**src/rtl/cpu_pkg.sv**
```systemverilog
// Shared types and defaults for the program-counter sequencer.
package cpu_pkg;

  typedef enum logic [1:0] {
    IDLE  = 2'd0,
    RUN   = 2'd1,
    FLUSH = 2'd2,
    HALT  = 2'd3
  } seq_state_t;

  localparam int PC_W_DEFAULT         = 10;
  localparam int FLUSH_CYCLES_DEFAULT = 2;
  localparam int FLUSH_CNT_W          = 3;  // holds flush depths 1..7

endpackage

```
**src/rtl/pc_seq_flush_timer.sv**
```systemverilog
// Loadable down-counter with a zero flag; times the wrong-path flush window.
module pc_seq_flush_timer #(
  parameter int CNT_W = 3
) (
  input  logic             clk,
  input  logic             reset,
  input  logic             load,
  input  logic [CNT_W-1:0] load_value,
  input  logic             dec,
  output logic             zero
);

  logic [CNT_W-1:0] cnt_reg;

  always_ff @(posedge clk) begin
    if (reset) begin
      cnt_reg <= '0;
    end else if (load) begin
      cnt_reg <= load_value;
    end else if (dec && (cnt_reg != '0)) begin
      cnt_reg <= cnt_reg - CNT_W'(1);
    end
  end

  assign zero = (cnt_reg == '0);

endmodule

```
**src/rtl/pc_sequencer.sv**
```systemverilog
// Fetch-address sequencer: IDLE/RUN/FLUSH/HALT control of the program counter.
// Optional cycle_count output is enabled by defining PC_SEQ_CYCLE_CNT_EN.
module pc_sequencer
  import cpu_pkg::*;
#(
  parameter int             PC_W         = PC_W_DEFAULT,
  parameter logic [PC_W-1:0] RESET_PC    = '0,
  parameter int             FLUSH_CYCLES = FLUSH_CYCLES_DEFAULT
) (
  input  logic            clk,
  input  logic            reset,
  input  logic            start,
  input  logic            halt,
  input  logic            branch,
  input  logic            branch_taken,
  input  logic [PC_W-1:0] branch_target,
  input  logic            stall,
  output logic [PC_W-1:0] pc,
  output logic            fetch_valid,
  output logic            flush,
  output logic            done,
  output logic            busy
`ifdef PC_SEQ_CYCLE_CNT_EN
  ,
  output logic [31:0]     cycle_count
`endif
);

  seq_state_t      state_reg, state_next;
  logic [PC_W-1:0] pc_reg, pc_next;
  logic            timer_load, timer_dec, timer_zero;
  logic            take_branch;

  assign take_branch = branch && branch_taken;

  always_ff @(posedge clk) begin
    if (reset) begin
      state_reg <= IDLE;
      pc_reg    <= RESET_PC;
    end else begin
      state_reg <= state_next;
      pc_reg    <= pc_next;
    end
  end

  // Event priority in RUN: taken branch, then halt, then stall.
  always_comb begin
    state_next  = state_reg;
    pc_next     = pc_reg;
    timer_load  = 1'b0;
    timer_dec   = 1'b0;
    fetch_valid = 1'b0;
    case (state_reg)
      IDLE: begin
        if (start) state_next = RUN;
      end
      RUN: begin
        if (take_branch) begin
          fetch_valid = 1'b1;
          pc_next     = branch_target;
          state_next  = FLUSH;
          timer_load  = 1'b1;
        end else if (halt) begin
          fetch_valid = 1'b1;
          state_next  = HALT;
        end else if (!stall) begin
          fetch_valid = 1'b1;
          pc_next     = pc_reg + PC_W'(1);
        end
      end
      FLUSH: begin
        if (timer_zero) state_next = RUN;
        else            timer_dec  = 1'b1;
      end
      HALT: begin
        if (start) begin
          pc_next    = RESET_PC;
          state_next = RUN;
        end
      end
      default: state_next = IDLE;
    endcase
  end

  // Loaded with depth-1 so the zero flag marks the final flush cycle.
  pc_seq_flush_timer #(
    .CNT_W(FLUSH_CNT_W)
  ) u_flush_timer (
    .clk       (clk),
    .reset     (reset),
    .load      (timer_load),
    .load_value(FLUSH_CNT_W'(FLUSH_CYCLES - 1)),
    .dec       (timer_dec),
    .zero      (timer_zero)
  );

  assign pc    = pc_reg;
  assign flush = (state_reg == FLUSH);
  assign done  = (state_reg == HALT);
  assign busy  = (state_reg == RUN) || (state_reg == FLUSH);

`ifdef PC_SEQ_CYCLE_CNT_EN
  logic [31:0] cycle_cnt_reg;

  always_ff @(posedge clk) begin
    if (reset) begin
      cycle_cnt_reg <= '0;
    end else if ((state_reg == HALT) && start) begin
      cycle_cnt_reg <= '0;
    end else if (busy && (cycle_cnt_reg != '1)) begin
      cycle_cnt_reg <= cycle_cnt_reg + 32'd1;
    end
  end

  assign cycle_count = cycle_cnt_reg;
`endif

endmodule

```
**config.mk**
```make
export PLATFORM = asap7
export DESIGN_NAME = pc_sequencer
export DESIGN_NICKNAME = d
export VERILOG_FILES = /design/src/rtl/cpu_pkg.sv /design/src/rtl/pc_seq_flush_timer.sv /design/src/rtl/pc_sequencer.sv
export SDC_FILE = /design/constraint.sdc
export NUM_CORES = 1
export LEC_CHECK = 0
export ABC_AREA = 1
export BUFFER_PORTS_ARGS = -buffer_cell BUFx2_ASAP7_75t_R
export CAP_MARGIN = 20
export CORE_MARGIN = 2.5
export CORE_UTILIZATION = 30
export CORNER = BC
export DETAILED_ROUTE_END_ITERATION = 7
export SYNTH_ARGS = -nofsm -noshare
export SYNTH_HDL_FRONTEND = slang
export SYNTH_HIERARCHICAL = 1
export SYNTH_MINIMUM_KEEP_SIZE = 0
export SYNTH_SLANG_ARGS = --single-unit
```
**constraint.sdc**
```tcl
# times in ps, capacitances in fF
create_clock -name clk -period 330 [get_ports clk]
set_input_delay 99 -clock clk [delete_from_list [all_inputs] [get_ports clk]]
set_output_delay 99 -clock clk [all_outputs]
set_load 0.5 [all_outputs]
```
-- Word-level counts from Yosys, hierarchy flattened
Index checks and enable logic that the tools add are counted.
- flip-flop bits (word level): 15
- bits in latches: 0
- RAM bits: 0
- bits in read-only memories: 0
- bits of input ports: 17
- output and inout port bits: 14
- logic and storage cells: 47
- memories kept: 0
- add/sub/neg operators: 2
- $mul: 0
- divide/modulo/power cells: 0
- order comparisons: 0
- equality and inequality tests: 9
- shift operators: 0
- mux-type cells: 20
- bitwise logic cells: 0
- reductions and logical operators: 12
- operator list (operator ; count):
    $mux W10 ; 4
    $pmux W10 S2 ; 1
    $add A10 B1 Y10 const B ; 1
    $mux W1 ; 10
    $ne A3 B3 Y1 const B ; 3
    $mux W2 ; 4
    $pmux W2 S3 ; 1
    $eq A2 B2 Y1 const B ; 2
    $ne A2 B1 Y1 const B ; 2
    $reduce_and A4 Y1 ; 1
    $reduce_bool A2 Y1 ; 2
    $reduce_or A2 Y1 ; 2
    $logic_not A3 Y1 ; 1
    $reduce_and A3 Y1 ; 1
    $reduce_bool A3 Y1 ; 1
    $sub A3 B1 Y3 const B ; 1
    $eq A2 B1 Y1 const B ; 1
    $logic_and A1 B1 Y1 ; 2
    $logic_not A2 Y1 ; 1
    $ne A2 B2 Y1 const B ; 1
    $logic_or A1 B1 Y1 ; 1

-- Logic depth before layout (Yosys ltp)
Gate-level depths: netlist of the first run.
- word-level depth: 6
- gate-level depth with buffers: 8
- gate-level depth less buffers: 8

-- Hierarchy
Netlist of the first run, hierarchy kept.
- modules (own cells, without submodules) (module ; instances ; cells an instance ; area an instance (µm²) ; sequential area each (µm²)):
    pc_sequencer ; 1 ; 121 ; 13.909 ; 3.499
    pc_seq_flush_timer ; 1 ; 26 ; 3.076 ; 0.875

-- Worst setup path before layout of the first run
Ideal clock, no wire load.
- path kind: input -> output
- start: in branch
- end: out fetch_valid
- data arrival time: 144.2 ps
- data required time: 231.0 ps
- path slack: 86.8 ps
- stages on the path: 3
- buffers on the path: 0
- cells stage by stage: NAND2x2 INVx4 OA21x2
- cells in the longest elaborated chain, start to end: 3
- RTL lines (what ; line ; source):
    from (decl) ; pc_sequencer.sv:14 ; input logic branch,
    $logic_and A1 B1 Y1 ; pc_sequencer.sv:34 ; assign take_branch = branch && branch_taken;
    $mux W1 ; pc_sequencer.sv:58 ; if (take_branch) begin
    $mux W1 ; pc_sequencer.sv:53 ; case (state_reg)
    to (decl) ; pc_sequencer.sv:19 ; output logic fetch_valid,
No other way between the ends.

-- Worst setup path after layout of the first run
Ends and elaborated chain as after synthesis.

==> results of run 1 <==
[metrics by stage]
stage               utilization (%)  std cells  hold WS [ps]  total power (uW)  worst slack (ps)
floorplan                         -        148          44.9               163              86.8
global placement               37.6        229          47.1               178              65.7
detailed placement             37.6        229          47.7               178              62.6
CTS                            38.2        233          47.9               215              65.1
global route                   38.2        233          49.2               221              63.1
finish                         38.2        233          47.3               213              65.6
[worst reg2reg max path: stages, from the launching register on]
cell and delay, ps:
DFFHQNx1_ASAP7_75t_R 53, INVx2_ASAP7_75t_R 14, NOR2x2_ASAP7_75t_R 15, NAND2x1_ASAP7_75t_R 14, OAI21x1_ASAP7_75t_R 45, OA21x2_ASAP7_75t_R 33, NOR2x1_ASAP7_75t_R 8
[layout by cell type, fill, tap and decap left out, drive strengths merged]
cell and count:
DFFHQN 15, AND2 4, OA22 1, AND3 2, AOI21 14, BUF 35
TIEHI 1, NAND3 2, NAND2 20, OA21 14, XOR2 5, OAI21 15
OA211 2, NOR3 1, NOR2 15, AO21 8, TIELO 2, INV 23
[metal layers]
layer / track usage (%) / vias to the layer above
M1: - / 532
M2: 5.47 / 647
M3: 5.08 / 51
M4: 2.39 / 15
M5: 0.768 / 0
M6: 0 / 0
M7: 0 / -
[power breakdown]
part	internal (uW)	total (uW)	switching [uW]
Sequential	78.7	88.4	9.76
Clock	16.2	38.9	22.7
Combinational	39.6	85.7	46.0
[worst paths after layout]
| path | start | end | slack (ps) |
|---|---|---|---|
| worst max-delay path | branch | fetch_valid | 66 |
| worst min-delay path | state_reg[1] | state_reg[1] | 47 |
| worst min register to register | state_reg[1] | state_reg[1] | 47 |
| worst max register to register | state_reg[1] | pc[1] | 148 |
[cell families after synthesis]
family / share of synthesized area [%]
other: 0.515
DFF: 25.8
xor gates and xnor gates: 4.81
buffers and inverters: 8.93
and+or+nand+nor: 25.3
AOI/OAI and AO/OA: 34.7
[cell type report]
cell class / instances / area share, %
clock buffer: 4 / 1.41
inverter: 23 / 5.20
tie: 3 / 0.633
sequential: 15 / 21.1
tap: 54 / 7.59
timing repair buffer: 31 / 11.0
multi-input combinational: 103 / 53.1
==> summary by stage, run 1 <==
Critical path
The worst endpoint required time is 231 ps. The class of the most critical setup path is in2out. The peak per-stage delay on the critical path is 17 ps.

The number of stages on the worst setup path is 5. The cell family contributing the most delay on the critical path is buffers and inverters. The critical path's most frequent cell is BUFx2_ASAP7_75t_R. The arrival time at the worst endpoint is 165 ps. Counting cells, the worst reg-to-reg path comes to 6.

The signal on the critical path passes through BUFx2 -> NAND2x2 -> INVx4 -> OA21x2 -> BUFx2. The sum of buffers and inverters on the critical path is 3. The slowest library cell on the worst path is OA21x2_ASAP7_75t_R. Of all nets on the critical path, the largest fanout is 6. STA classifies the critical path startpoint as an input port. The endpoint type of the worst setup path is an output pin.

Layout
The sequential cells in the finished layout cover a total of 4.37 um2. The number of diodes added for antenna fixing is 0. After routing the design area is 20.7 um2. The number of fillers in the final layout is 298. The final net count is 197. The area growth from synthesis to layout is 22.1%. The share of layout cells above drive strength 1 is 37.4%. In the final layout, the multi-input gates occupy 11.0 um2. The number of flip-flops under the largest register name is 10.

Global route
Entering global routing, the biggest net connects 19 pins. The total congestion overflow after global routing is 0. The via count of the first global-routing pass was 1192. The total global-route track usage is 2.79%. The wire length of the first global-routing pass is 549 um.

Power
For this design the static power due to leakage is 0.0121 uW. The power density relative to cell area is 10300 mW/mm2. The worst-case IR drop observed on VDD is 1.43 mV.

Synth
The count of warnings emitted by yosys is 33. The count of cell types in the netlist is 24. The top-area cell type share of the netlist area is 25.8%. The synthesized netlist cell count is 147. After synthesis the cells add up to 17.0 um2. DFFHQNx1_ASAP7_75t_R takes more of the synthesized area than any other cell. After synthesis, the most frequently instantiated cells are 20 x INVx1_ASAP7_75t_R, 18 x NAND2x1_ASAP7_75t_R, 15 x DFFHQNx1_ASAP7_75t_R, 15 x OAI21x1_ASAP7_75t_R. Yosys attributes the largest share of cell area to DFFHQNx1_ASAP7_75t_R 26%, OAI21x1_ASAP7_75t_R 10%, AOI21x1_ASAP7_75t_R 9.6%. Sequential cells were found to cover 25.8% of the synthesized design area. Synthesis inferred 15 register bits. The share of async-settable or async-resettable flops after synthesis is 0%. Yosys instantiated no cell more often than INVx1_ASAP7_75t_R. The primary flip-flop cell chosen by synthesis mapping is DFFHQNx1_ASAP7_75t_R. A synthesized cell averages 0.116 um2.

Drt
Signal routing reaches up to M5. The remaining number of nets flagged by the antenna check after routing is 0. The detail-routed net length per standard cell is 1.51 um.

The detail-routed via count per cell is 5.34. The first routing iteration left 27 violations. The first-pass iteration count of the detailed router is 4.

In the detailed route, the total length drawn on M4 is 46 um. The total detailed-routing wirelength is 351 um. The total vias in the final route is 1245. The routed length on M2 is 139 um.

After detailed routing, the M3 layer carries 151 um of wire. The DRC violation count after routing is 0.

Clock tree
The clock tree from TritonCTS is done. The worst-case clock buffer depth is 2. In this run the number of H-tree levels came out at 1. The post-cts sizing count is 0. After clock tree synthesis, the clock-pin slew on the worst setup and hold paths is 20 ps. The setup fix buffers added after clock tree synthesis is 0. The number of buffers inserted by hold repair at cts is 0. The latest clock arrival within the worst-skew pair is 32 ps. The clock drives 15 sinks. In this run, CTS created clock tree buffers numbering 3.

The root buffer cell chosen for the clock tree is BUFx2_ASAP7_75t_R.

Floorplanning
After floorplanning, the core was divided into 27 placement rows. The die is 12.5 um wide. The floorplan step defined a die boundary enclosing 157 um2. The floorplan step set the die height to 12.5 um. 31 I/O pins were placed.

For this configuration, the core starts out at a cell density of 31.3%. In this run the standard cell core region covers 54.3 um2.

Placed design
The number of buffers added on ports is 30. The final RePlAce weighted congestion is 0.506. The wire-length estimate of the detail-placed layout is 302 um. Once placement finished, the instance area stood at 20.4 um2.

STA
For the final routed database, the setup TNS stands at 0 ps. Setup repair after global routing left no endpoint under its margin. The final critical delay including setup and external delays is 264 ps.

The actual slew at the worst max-slew pin is 90.3 ps. The fmax is 3.78 GHz. The final number of max-transition violations was 0. The hold violation total from the final report is 0. Setup violations remaining at the end of the flow were counted as 0. Between clock sinks in the finished design, the worst skew comes to 1.85 ps. In this run the tightest slew margin relative to its limit is 71.8%. The worst path uses 80.1% of the clock period.

Outcome
The run finished with clean final reports.

Flow run
The reported max-cap violation count is 0.

Min path
Along the worst hold path, the cell count comes to 1. In this run the worst hold path is classified as reg2reg.
Note: power is estimated with default switching activity, not from simulation.
==> inputs of run 2 (changes only) <==
- clock period: 330 -> 230 ps (I/O delays scaled with it)
==> run 2 against run 1 <==
Count of clock-buffer cells in the layout is the same. Hold slack gained 0.13 ps. Sequential share of layout area shrank 0.089 points. Setup slack lost 50 ps. Utilization grew 0.16 points. Routed wire length grew 2.6%. Global-route usage grew 0.096 points. Critical path depth shrank 1.
==> summary by stage, run 2 (synthesized netlist as in run 1, its figures left out) <==
Outcome
The flow ran to the end, and the final reports show no timing, DRC or antenna violations.

Placed design
The worst slack at placement is 20.7 ps. The half-perimeter wire length after placement is 305 um. The number of buffers added on ports is 30. Routability-driven placement finished with a final weighted congestion of 0.513.

Clock tree
The number of buffers inserted by hold repair at cts is 0. The cell at the root of the clock tree is BUFx2_ASAP7_75t_R. The longest clock path from root to sink contains 2 buffers.

Post-CTS timing repair inserted 0 buffers for setup. TritonCTS built the clock tree. The CTS clock-pin slew for the worst setup and hold paths is 20 ps. The number of buffers created by CTS is 3.

The number of H-tree levels is 1. The latest clock arrival within the worst-skew pair is 32 ps. Gates resized during post-CTS repair numbered 0. The clock sink total is 15.

STA
At the pin with the least slew margin, the transition time is 57.8 ps. In this run the tightest slew margin relative to its limit is 81.9%. The tightest hold path in the finished design has a slack of 47.5 ps. The final number of max-transition violations is 0. The post-layout worst setup margin is 15.9 ps. For this run, the top clock speed supported by timing is 4.67 GHz. The hold violation total from the final report came to 0. The worst path in the final design needs a cycle of 214 ps, including I/O delays and setup. Dividing the final minimum period by the clock period gives 93.1%. The worst clock skew is 1.82 ps. Setup violations remaining at the end of the flow were counted as 0. Setup repair after global routing left no endpoint under its margin. Setup total negative slack on the finished layout was measured at 0 ps.

Floorplanning
Row generation in the floorplan step produced 27 rows. The total I/O pin count is 31. The die is 12.5 um wide. The die is 12.5 um tall.

The initial utilization of the core area, before any placement, comes to 31.3%. The area of the core is 54.3 um2. The die area is 157 um2.

Drt
For this run, design rule violations remaining after detail routing come to 0. The total M3 wirelength after detailed routing is 149 um. In the routed layout, each cell is associated on average with a via count of 5.29. The first detailed-routing pass ran for 4 iterations. The detail route stage leaves a number of antenna-violating nets equal to 0.

Dividing the detail-routed wire length by the instance count gives 1.54 um. The routed length on M2 is 148 um. The total detailed-routing wirelength is 360 um. The total vias in the final route is 1239.

The iteration-0 DRC count of the detailed router is 16. The total length of routed M4 wires is 46 um.

Min path
Along the worst hold path, the cell count comes to 1. The worst hold path terminates at state_reg[1]. The worst min-delay path startpoint is state_reg[1]. In this run the worst hold path is classified as reg2reg.

Layout
The number of diodes added for antenna fixing is 0. The final net count is 198. Of the cells placed in the final design, the portion with a size suffix greater than 1 is 37.8%. Leaving out fill and tap cells, the most frequent cell in the layout is BUFx2_ASAP7_75t_R. The filler cells instantiated in the layout total 307.

The top cell types in the final layout, fill and taps aside, are 34 x BUFx2_ASAP7_75t_R, 20 x INVx1_ASAP7_75t_R, 18 x NAND2x1_ASAP7_75t_R, 15 x OAI21x1_ASAP7_75t_R, 15 x DFFHQNx1_ASAP7_75t_R. The area growth from synthesis to final layout is 22.6%. The number of flip-flops under the largest register name is 10.

Critical path
Of all nets on the critical path, the largest fanout is 6. The worst register-to-register path ends at u_flush_timer/cnt_reg[2]. At the worst endpoint, the arrival time is 145 ps.

The worst register-to-register path begins at state_reg[1]. Walking the worst path, the cells encountered are INVx2 -> NOR2x2 -> OA21x2 -> BUFx2. The class of the most critical setup path is reg2out. On the critical path, the stage with the largest delay is an instance of DFFHQNx1_ASAP7_75t_R. In this run the number of cells on the critical path is 4.

STA puts the critical path data required time at 161 ps. For the worst flop-to-flop path, the logic depth is 7. On the critical path the largest part of the delay comes from flip-flops. The endpoint type of the worst setup path is an output pin. The category of the worst setup path launch point is a flop. The peak per-stage delay on the critical path is 53 ps.

The sum of buffers and inverters on the critical path is 2. The register-to-register setup slack is 52 ps.

Power
The fraction of power consumed by the clock network is 18.0%. The internal cell power is 195 uW. Across the VDD grid, the largest voltage drop is 2.40 mV. Sequential cells account for 41.1% of the total power. Combinational logic burns 40.9% of the power. The power density relative to cell area is 14800 mW/mm2. Net switching is 36.8% of the power.

In this run the static leakage power is 0.0122 uW. For this design the total switching power over the nets is 113 uW.

Global route
The via count of the first global-routing pass is 1196. For this run the aggregate overflow at the end of global routing stands at 0. The first global-routing pass estimated 573 um of wire.

Global routing consumed, over all layers together, 2.88% of the routing resources. Entering global routing, the biggest net connects 17 pins.

Flow run
The reported max-cap violation count is 0.
-- run 2: worst max path at each step --
stage                       startpoint                  endpoint  slack (ps)
after floorplan                 branch  u_flush_timer/cnt_reg[2]          22
after global placement          branch               fetch_valid          21
after detailed placement        branch               fetch_valid          21
after CTS                 state_reg[1]               fetch_valid          15
after global routing      state_reg[1]               fetch_valid          10
final                     state_reg[1]               fetch_valid          16
-- run 2: power groups by stage --
stage                     logic, uW  clock network [uW]  registers, uW
after floorplan                 104                   0            130
after global placement          128                   0            131
after detailed placement        128                   0            131
after CTS                       128                56.8            127
after global routing            133                60.0            128
final                           126                55.6            127
-- run 2: layout make-up --
cell class / instances / area (um2) / area share (%)
Sequential cell: 15 / 4.37 / 21.0
Tap cell: 54 / 1.57 / 7.56
Multi-Input combinational cell: 103 / 11.0 / 52.9
Clock buffer: 4 / 0.292 / 1.40
Timing Repair Buffer: 32 / 2.36 / 11.3
Tie cell: 3 / 0.131 / 0.630
Inverter: 23 / 1.08 / 5.18
-- run 2: per-layer routing --
metal,vias up,track usage (%),share of wire [%]
M1,535,-,-
M4,13,2.41,13
M5,0,0.847,4.7
M3,51,4.94,41
M6,0,0,0
M7,-,0,0
M2,640,6.02,41
-- run 2: through the flow --
| stage | utilization, % | std cells | area (um2) | power, uW |
|---|---|---|---|---|
| after floorplan | - | 148 | 17.0 | 234 |
| after global placement | 37.8 | 230 | 20.5 | 259 |
| after detailed placement | 37.8 | 230 | 20.5 | 258 |
| after CTS | 38.3 | 234 | 20.8 | 312 |
| after global routing | 38.3 | 234 | 20.8 | 321 |
| final | 38.3 | 234 | 20.8 | 309 |
-- run 2: worst register-to-register path: stages, from the launching register on --
cell and delay, ps:
DFFHQNx1_ASAP7_75t_R 53, INVx2_ASAP7_75t_R 16, NOR2x2_ASAP7_75t_R 14, INVx1_ASAP7_75t_R 14, NOR2x1_ASAP7_75t_R 17, INVx1_ASAP7_75t_R 22, OA21x2_ASAP7_75t_R 22, OA21x2_ASAP7_75t_R 15
==> inputs of run 3 (changes only) <==
- MAX_ROUTING_LAYER: not set -> M5
==> run 3 against run 2 <==
Clock skew up 0.23 ps. Flip-flop and latch count unchanged. Setup slack better by 0.38 ps. Combinational power about the same. Sequential power about the same. Non-clock buffer count unchanged. Critical path type unchanged. Fmax up 0.18%. Routed wire length unchanged. Utilization unchanged. Sequential share of layout area unchanged.
==> summary by stage, run 3 (synthesized netlist as in run 1, its figures left out) <==
Layout
The number of diodes added for antenna fixing is 0. The final net count is 198. The area growth from synthesis to final layout is 22.6%. Leaving out fill and tap cells, the most frequent cell in the layout is BUFx2_ASAP7_75t_R. The sequential cells in the finished layout cover a total of 4.37 um2.

Summing all non-filler instances in the final layout gives an area of 20.8 um2. In the layout the commonest cells are 34 x BUFx2_ASAP7_75t_R, 20 x INVx1_ASAP7_75t_R, 18 x NAND2x1_ASAP7_75t_R, 15 x OAI21x1_ASAP7_75t_R, 15 x DFFHQNx1_ASAP7_75t_R. Of the cells placed in the final design, the portion with a size suffix greater than 1 is 37.8%. The multi-input combinational cells in the finished layout cover a total of 11.0 um2. The number of fillers in the final layout is 290. The register with the most flip-flops in the layout has 10 of them.

Flow run
The reported max-cap violation count is 0.

Critical path
The class of the most critical setup path is reg2out. The worst endpoint required time is 161 ps. The endpoint type of the worst setup path is an output pin. For the worst flop-to-flop path, the logic depth is 7.

The category of the worst setup path launch point is a flop. Along the worst path, the maximum fanout reaches 6. STA puts the critical path data arrival time at 145 ps.

Clock tree
In this run the number of H-tree levels came out at 1. Clock-pin slew was measured on the worst setup and hold paths at 20 ps. The clock reaches the later pin of the worst-skew pair after 32 ps. In this run the clock root is driven by a BUFx2_ASAP7_75t_R. After clock tree synthesis, the repair step resized 0 gates. The clock drives 15 sinks.

The setup fix buffers added after clock tree synthesis is 0. The number of buffers inserted by hold repair at cts is 0. In this run, CTS created clock tree buffers numbering 3.

The worst-case clock buffer depth is 2. The clock tree from TritonCTS is done.

Floorplanning
The total I/O pin count is 31. The horizontal die dimension is 12.5 um. The placement row count is 27. The initial utilization of the core area, before any placement, comes to 31.3%. The chip height is 12.5 um.

The die covers 157 um2. The area of the core is 54.3 um2.

Drt
After detailed routing, the average wire length per cell comes to 1.54 um. The routed length on M2 is 139 um. In this run the top signal layer used is M5. The routed design has 360 um of wire. Before antenna repair, the detailed router went through 2 iterations. The total M3 wirelength after detailed routing is 152 um.

The remaining number of nets flagged by the antenna check after routing is 0. In the routed design, unresolved DRC markers number 0. The iteration-0 DRC count of the detailed router is 40. The detail-routed via count per cell is 5.21. The routed layout has 1220 vias. Detailed routing placed a total of 52 um of wire on M4.

Global route
Global routing used 3.77% of the available tracks. The wire length of the first global-routing pass is 568 um. The largest net degree at the start of global routing is 17. After global routing the overflow that remains totals 0. The via count of the first global-routing pass was 1155.

STA
The hold violation total from the final report is 0. Dividing the final minimum period by the clock period gives 92.9%. In this run the tightest slew margin relative to its limit is 82.1%. Summed over all failing endpoints, the final setup total negative slack is 0 ps. The actual slew at the worst max-slew pin is 57.3 ps. The final critical delay including setup and external delays is 214 ps.

The post-layout worst setup margin is 16.3 ps. Based on the critical path, the design can be clocked at up to 4.68 GHz. Across the routed clock network, the largest skew measured is 2.05 ps. Setup repair after global routing left no endpoint under its margin. The count of endpoints failing setup in the final report is 0. The final number of max-transition violations was 0.

Placed design
Before CTS, the worst setup slack after placement is 20.3 ps. In this run the cell area measured after placement is 20.5 um2. The half-perimeter wire length after placement is 307 um.

The final RePlAce weighted congestion is 0.569. Port buffering added 30 buffers.

Min path
The tightest min-delay check is of the reg2reg type. The cell depth of the worst min-delay path is 1.

Power
In this run the power density over the cells is 14800 mW/mm2. The peak ir drop on the vdd network is 3.24 mV. The total leakage power is 0.0122 uW.

Outcome
The flow ran to the end, and the final reports show no timing, DRC or antenna violations.
[run 3: final timing paths]
path           startpoint  slack, ps                       end
max          state_reg[1]         16               fetch_valid
min reg2reg  state_reg[1]         47              state_reg[1]
max reg2reg  state_reg[1]         53  u_flush_timer/cnt_reg[2]
min          state_reg[1]         47              state_reg[1]
[run 3: routing by layer]
metal | global-route usage, % | up-vias
M4 | 2.49 | 13
M3 | 5.04 | 48
M5 | 0.768 | 0
M1 | - | 534
M2 | 5.97 | 625
M7 | - | -
M6 | - | 0
[run 3: through the flow]
stage	instances	hold slack, ps	utilization [%]	power, uW
after global placement	230	46.8	37.8	259
after detailed placement	230	46.8	37.8	259
after floorplan	148	44.9	-	234
after CTS	234	47.0	38.3	311
after global routing	234	48.4	38.3	321
final	234	47.1	38.3	308
[run 3: worst max-delay path: stages, from the launching register on]
cell and delay [ps]:
DFFHQNx1_ASAP7_75t_R 53, INVx2_ASAP7_75t_R 15, NOR2x2_ASAP7_75t_R 14, OA21x2_ASAP7_75t_R 17, BUFx2_ASAP7_75t_R 13
[run 3: report_power, final]
part,leakage (uW),switching (uW),internal [uW]
clock network,0.000174,32.1,23.2
registers,0.00245,14.0,113
logic,0.00955,67.0,59.1
[run 3: area by class of cell]
type / count / share of cell area [%]
Tap cell: 54 / 7.56
Multi-Input combinational cell: 103 / 52.9
Timing Repair Buffer: 32 / 11.3
Sequential cell: 15 / 21.0
Inverter: 23 / 5.18
Tie cell: 3 / 0.630
Clock buffer: 4 / 1.40
